### src/rtl/sqrt_req.sv
// sqrt_req: turns an operand stream into square-root table lookups.
// Each operand becomes a memory address. Credits limit the number of requests
// in flight, and the memory responses are buffered in a FIFO so that results
// leave in the same order the operands arrived.
//
// Ports:
//   clk, rst                          clock, synchronous active-low reset
//   in_valid/in_ready/in_data         operand stream (W_IN)
//   addr1_valid/addr1_ready/addr1_data  memory read request (W_ADDR)
//   data1_valid/data1_ready/data1     memory read response (W_DATA)
//   out_valid/out_ready/out_data      result stream (W_DATA)
//   busy                              any request held, in flight or buffered
//
// Build option: SQRT_REQ_CLAMP_EN. When defined, an operand too large for the
// address space clamps to the top address. When undefined, the operand is
// truncated to its low address bits.
module sqrt_req #(
  parameter int unsigned W_DATA    = 16,
  parameter int unsigned W_ADDR    = 8,
  parameter int unsigned W_IN      = 12,
  parameter int unsigned MAX_OUTST = 4
) (
  input  logic              clk,
  input  logic              rst,
  input  logic              in_valid,
  output logic              in_ready,
  input  logic [W_IN-1:0]   in_data,
  output logic              addr1_valid,
  input  logic              addr1_ready,
  output logic [W_ADDR-1:0] addr1_data,
  input  logic              data1_valid,
  output logic              data1_ready,
  input  logic [W_DATA-1:0] data1,
  output logic              out_valid,
  input  logic              out_ready,
  output logic [W_DATA-1:0] out_data,
  output logic              busy
);

  localparam int unsigned AW = $clog2(MAX_OUTST);
  localparam int unsigned CW = AW + 1;

  logic              run_q;
  logic              stg_full_q;
  logic [W_ADDR-1:0] stg_addr_q;
  logic [CW-1:0]     cnt_q;
  logic [AW:0]       wr_ptr_q;
  logic [AW:0]       rd_ptr_q;
  logic [W_DATA-1:0] mem_q [MAX_OUTST];

  logic [W_ADDR-1:0] addr_c;
  logic              in_fire;
  logic              addr_fire;
  logic              wr_en;
  logic              rd_en;
  logic              fifo_empty;
  logic              fifo_full;

  // Operand to address mapping
`ifdef SQRT_REQ_CLAMP_EN
  always_comb begin
    addr_c = in_data[W_ADDR-1:0];
    if ((in_data >> W_ADDR) != '0) addr_c = '1;
  end
`else
  logic unused_in_hi;
  assign unused_in_hi = ^in_data;
  assign addr_c       = in_data[W_ADDR-1:0];
`endif

  // Handshakes. A request is only offered while a credit is free.
  assign addr1_valid = stg_full_q && (cnt_q < CW'(MAX_OUTST));
  assign addr_fire   = addr1_valid && addr1_ready;
  assign in_ready    = run_q && (!stg_full_q || addr_fire);
  assign in_fire     = in_valid && in_ready;
  assign addr1_data  = stg_addr_q;

  // The credits guarantee FIFO space, so the response side never stalls.
  assign data1_ready = run_q;
  assign wr_en       = data1_valid && data1_ready;
  assign fifo_empty  = (wr_ptr_q == rd_ptr_q);
  assign fifo_full   = (wr_ptr_q ^ rd_ptr_q) == {1'b1, {AW{1'b0}}};
  assign out_valid   = !fifo_empty;
  assign out_data    = mem_q[rd_ptr_q[AW-1:0]];
  assign rd_en       = out_valid && out_ready;

  assign busy = stg_full_q || (cnt_q != '0);

  // Ready enable: low throughout reset, high from the first edge out of reset
  always_ff @(posedge clk) begin
    run_q <= rst;
  end

  // Address stage register
  always_ff @(posedge clk) begin
    if (!rst) begin
      stg_full_q <= 1'b0;
      stg_addr_q <= '0;
    end else if (in_fire) begin
      stg_full_q <= 1'b1;
      stg_addr_q <= addr_c;
    end else if (addr_fire) begin
      stg_full_q <= 1'b0;
    end
  end

  // Credit counter: one credit per request, returned when its result leaves
  always_ff @(posedge clk) begin
    if (!rst) begin
      cnt_q <= '0;
    end else begin
      case ({addr_fire, rd_en})
        2'b10:   cnt_q <= cnt_q + CW'(1);
        2'b01:   cnt_q <= cnt_q - CW'(1);
        default: cnt_q <= cnt_q;
      endcase
    end
  end

  // Response FIFO. The storage is cleared so that out_data reads 0 after reset.
  always_ff @(posedge clk) begin
    if (!rst) begin
      wr_ptr_q <= '0;
      rd_ptr_q <= '0;
      for (int i = 0; i < int'(MAX_OUTST); i++) mem_q[i] <= '0;
    end else begin
      if (wr_en) begin
        mem_q[wr_ptr_q[AW-1:0]] <= data1;
        wr_ptr_q                <= wr_ptr_q + (AW+1)'(1);
      end
      if (rd_en) rd_ptr_q <= rd_ptr_q + (AW+1)'(1);
    end
  end

  a_no_overflow: assert property (@(posedge clk) disable iff (!rst) !(wr_en && fifo_full));

endmodule

### config.mk
export PLATFORM = ihp-sg13g2
export DESIGN_NAME = sqrt_req
export DESIGN_NICKNAME = d
export VERILOG_FILES = /design/src/rtl/sqrt_req.sv
export SDC_FILE = /design/constraint.sdc
export NUM_CORES = 1
export LEC_CHECK = 0
export BUFFER_PORTS_ARGS = -buffer_cell sg13g2_buf_2
export CELL_PAD_IN_SITES_DETAIL_PLACEMENT = 1
export CELL_PAD_IN_SITES_GLOBAL_PLACEMENT = 2
export CORE_MARGIN = 35
export CORE_UTILIZATION = 43
export CTS_CLUSTER_DIAMETER = 50
export DETAILED_ROUTE_END_ITERATION = 10
export GPL_ROUTABILITY_DRIVEN = 0
export PLACE_DENSITY_LB_ADDON = 0.1
export REMOVE_ABC_BUFFERS = 1
export SLEW_MARGIN = 40
export SYNTH_ARGS = -nofsm -noshare
export SYNTH_HDL_FRONTEND = slang
export SYNTH_SLANG_ARGS = --single-unit
### constraint.sdc
create_clock -name clk -period 2.9 [get_ports clk]
set_clock_uncertainty 0.05 [all_clocks]
set_input_delay 0.145 -clock clk [delete_from_list [all_inputs] [get_ports clk]]
set_output_delay 0.145 -clock clk [all_outputs]
set_load 0.005 [all_outputs]
==> metrics.log <==
INFO  metric p_leak = roughly 430 nW
INFO  metric synthDistinctLibCells = 26
INFO  metric syn_inst = ~360
INFO  metric setup_violations = 0
INFO  metric max_slew.worst_pin.slew = approximately 490 ps
INFO  metric maximum_fanout_count_along_the_critical_path = 7
INFO  metric antenna_found_initial = 0
INFO  metric final.setup.worst_slack = 1310 ps
INFO  metric critPathLaunchType = register
INFO  metric cts-resized-gates = 0
INFO  metric worst_skew_pair.late_latency = 330 ps
INFO  metric cells_on_worst_reg2reg_path = 8
INFO  metric drt.antenna.violating_nets = 0
INFO  metric placement.setup.worst_slack = between 1000 and 1500 ps
INFO  metric type_of_the_worst_setup_path = register to output pin
INFO  metric vias = slightly below 3k
INFO  metric hpwl = around 11,000 um
INFO  metric drc_errors = 0
INFO  metric n_fill_cell = 1,051
INFO  metric regToRegStartpoint = data1_ready
INFO  metric syn2layout_area_growth = 26.5%
INFO  metric run_status = finished, violations left
INFO  metric cts.clk_slew.worst_paths = around 30 ps
INFO  metric multiInputGateArea = 2700 um^2
INFO  metric die_w = 199 um
INFO  metric cts_post_setup_buffers_inserted = 0
INFO  metric ys.flop_type = dfrbpq_1
INFO  metric rows = 33
INFO  metric syn_area = approximately 7000 um^2
INFO  metric yosysWarningCount = 1
INFO  metric post-route-min-period = approximately 1600 ps
INFO  metric io-pin-count = 63
INFO  metric groute.usage.overall = 5.00%
INFO  metric wl_per_cell = between 20 and 30 um
INFO  metric postPlaceCellArea = between 8000 and 9000 um^2
INFO  metric timing.hold.worst.start = in_data[5]
INFO  metric h-tree-depth = 4
INFO  metric final_layout_size_suffix_gt1_share = around 15%
INFO  metric tritoncts = done
INFO  metric finish.instance_area = 9100 um^2
INFO  metric dr.first_iter.drc_count = 98
INFO  metric min-delay-path-class = input pin to register
INFO  metric cts-hold-fix-buffers = 18
INFO  metric r2r-end = mem_q[2][2]
INFO  metric die_h = about 200 um
INFO  metric taps = 0
INFO  metric fin_tns_setup = 0 ps
INFO  metric cts-root-to-sink-buffers = 2
INFO  metric grt_pass1_wl = approximately 23,000 um
INFO  metric synth_seq_area_share = 57.9%
INFO  metric pwr_density_cell = between 200 and 300 nW/um^2
INFO  metric cts_num_sinks = 85
INFO  metric hold-worst-slack = ~25 ps
INFO  metric start_util = between 40% and 50%
INFO  metric cts.root.buffer_cell = buf_4
INFO  metric register_area = roughly 4200 um^2
INFO  metric report.final.hold_viol_count = 0
INFO  metric finish.net_count = 583
INFO  metric rsz0062_at_grt = false
INFO  metric drt_wl_total = ~15,000 um
INFO  metric data_arrival_time_at_the_worst_slack_endpoint = 1390 ps
INFO  metric worst_slew_margin_rel = between 80% and 90%
INFO  metric peakVddDrop = between 4 and 5 mV
INFO  metric achievable-frequency = 0.630 GHz
INFO  metric n_diodes = 0
INFO  metric first_global_vias = between 3k and 4k
INFO  metric critical_path.endpoint_type = output pin
INFO  metric port_buffers = 58
INFO  metric period_share = 54.7%
INFO  metric dieArea = a little under 40,000 um^2
INFO  metric synth_seq_cells = 85
INFO  metric drt_pre_antenna_iters = 4
INFO  metric r2r_slack = 1400 ps
INFO  metric critical_path_required = about 2700 ps
INFO  metric max_cap_violation_count = 0
INFO  metric viasPerCell = between 5 and 6
INFO  metric drv_fanout = 1
INFO  metric grt_start_max_net_pins = 17
INFO  metric overflow = 0
INFO  metric finalMaxSlewViolations = 0
INFO  metric min_path_cells = 3
INFO  metric design.core.area = ~16,000 um^2
INFO  metric holdPathEnd = addr1_data[5]
INFO  metric failed_checks = max-fanout violations
INFO  metric numCtsBuffers = 17
INFO  metric syn-mean-instance-area = slightly below 20 um^2
[final cells by class]
class	instances	area share, %
Sequential cell	85	45.8
Timing Repair Buffer	111	11.8
Inverter	17	1.04
Clock buffer	17	4.31
Clock inverter	11	0.658
Multi-Input combinational cell	232	29.7
Tie cell	85	6.78
[cell usage in the layout, fill, tap and decap left out]
cell,count
a21o_1,1
inv_1,27
buf_4,1
o21ai_1,49
xor2_1,6
nand3_1,39
buf_1,35
mux2_2,1
a21oi_1,2
nor4_2,1
xnor2_1,5
nor2_1,11
buf_8,16
nor2_2,1
dlygate4sd3_1,18
tiehi,85
inv_2,1
nand2_1,50
nand4_1,4
mux2_1,13
a22oi_1,13
and2_1,15
mux4_1,16
buf_2,58
nor2b_1,1
dfrbpq_1,85
nand2b_1,2
nand2_2,2
[report_power, final]
group	total (mW)	switching, mW	internal (mW)
logic	0.289	0.119	0.170
clock network	0.736	0.308	0.427
registers	1.66	0.0193	1.64
total	2.68	0.447	2.23
[worst max-delay path, stage by stage (launching register included)]
cell      delay, ps
dfrbpq_1        260
buf_1           250
buf_1           260
mux4_1          190
buf_2            90
[kinds of logic after synthesis]
kind of cell | after synthesis | share of synthesized area (%)
flip-flops | 85 | 57.9
multiplexers | 30 | 12.0
AND/OR/NAND/NOR | 126 | 14.7
XOR/XNOR | 11 | 2.22
buffers and inverters | 44 | 4.49
other | 1 | 0.101
AO/OA/AOI/OAI | 65 | 8.57
[layer usage]
metal / vias up / GRT usage (%) / routed length (um)
Metal5: - / 0 / 0
Metal4: 0 / 0 / 94
Metal3: 18 / 7.67 / 5880
Metal2: 1305 / 12.9 / 8560
Metal1: 1642 / - / -
[Yosys cell counts (all sizes together) (4+ instances only)]
cell | n | area (um^2)
mux2 | 14 | 256
inv | 17 | 94.3
dfrbpq | 85 | 4160
nand4 | 4 | 43.5
xnor2 | 5 | 72.6
nor2 | 12 | 90.7
xor2 | 6 | 87.1
nand2 | 52 | 385
buf | 27 | 229
mux4 | 16 | 610
nand3 | 39 | 354
o21ai | 49 | 445
a22oi | 13 | 141
and2 | 15 | 136
[through the flow]
step                      instances  util, %  total power, mW
after floorplan                 419        -             1.86
after global placement          512     51.9             1.95
after detailed placement        512     51.9             1.95
after CTS                       558     56.5             2.71
after global routing            558     56.5             2.77
final                           558     56.5             2.68
[how the worst max path moves through the flow]
stage | startpoint | end | slack, ps | cells after the start
2_1_floorplan | data1_ready | mem_q[2][14] | 1240 | 4
3_3_place_gp | wr_ptr_q[1] | mem_q[3][15] | 1410 | 5
3_5_place_dp | wr_ptr_q[1] | mem_q[3][8] | 1390 | 5
4_1_cts | register | out_data[5] | 1250 | 4
5_1_grt | register | out_data[6] | 1160 | 4
6_report | register | out_data[5] | 1310 | 4
[flip-flops by register name (all words and copies together) (netlist names), named ones only]
signal,count
mem_q,64
addr1_data,8
cnt_q,3
rd_ptr_q,3
wr_ptr_q,3
data1_ready,1
stg_full_q,1
Note: power is estimated with default switching activity, not from simulation.
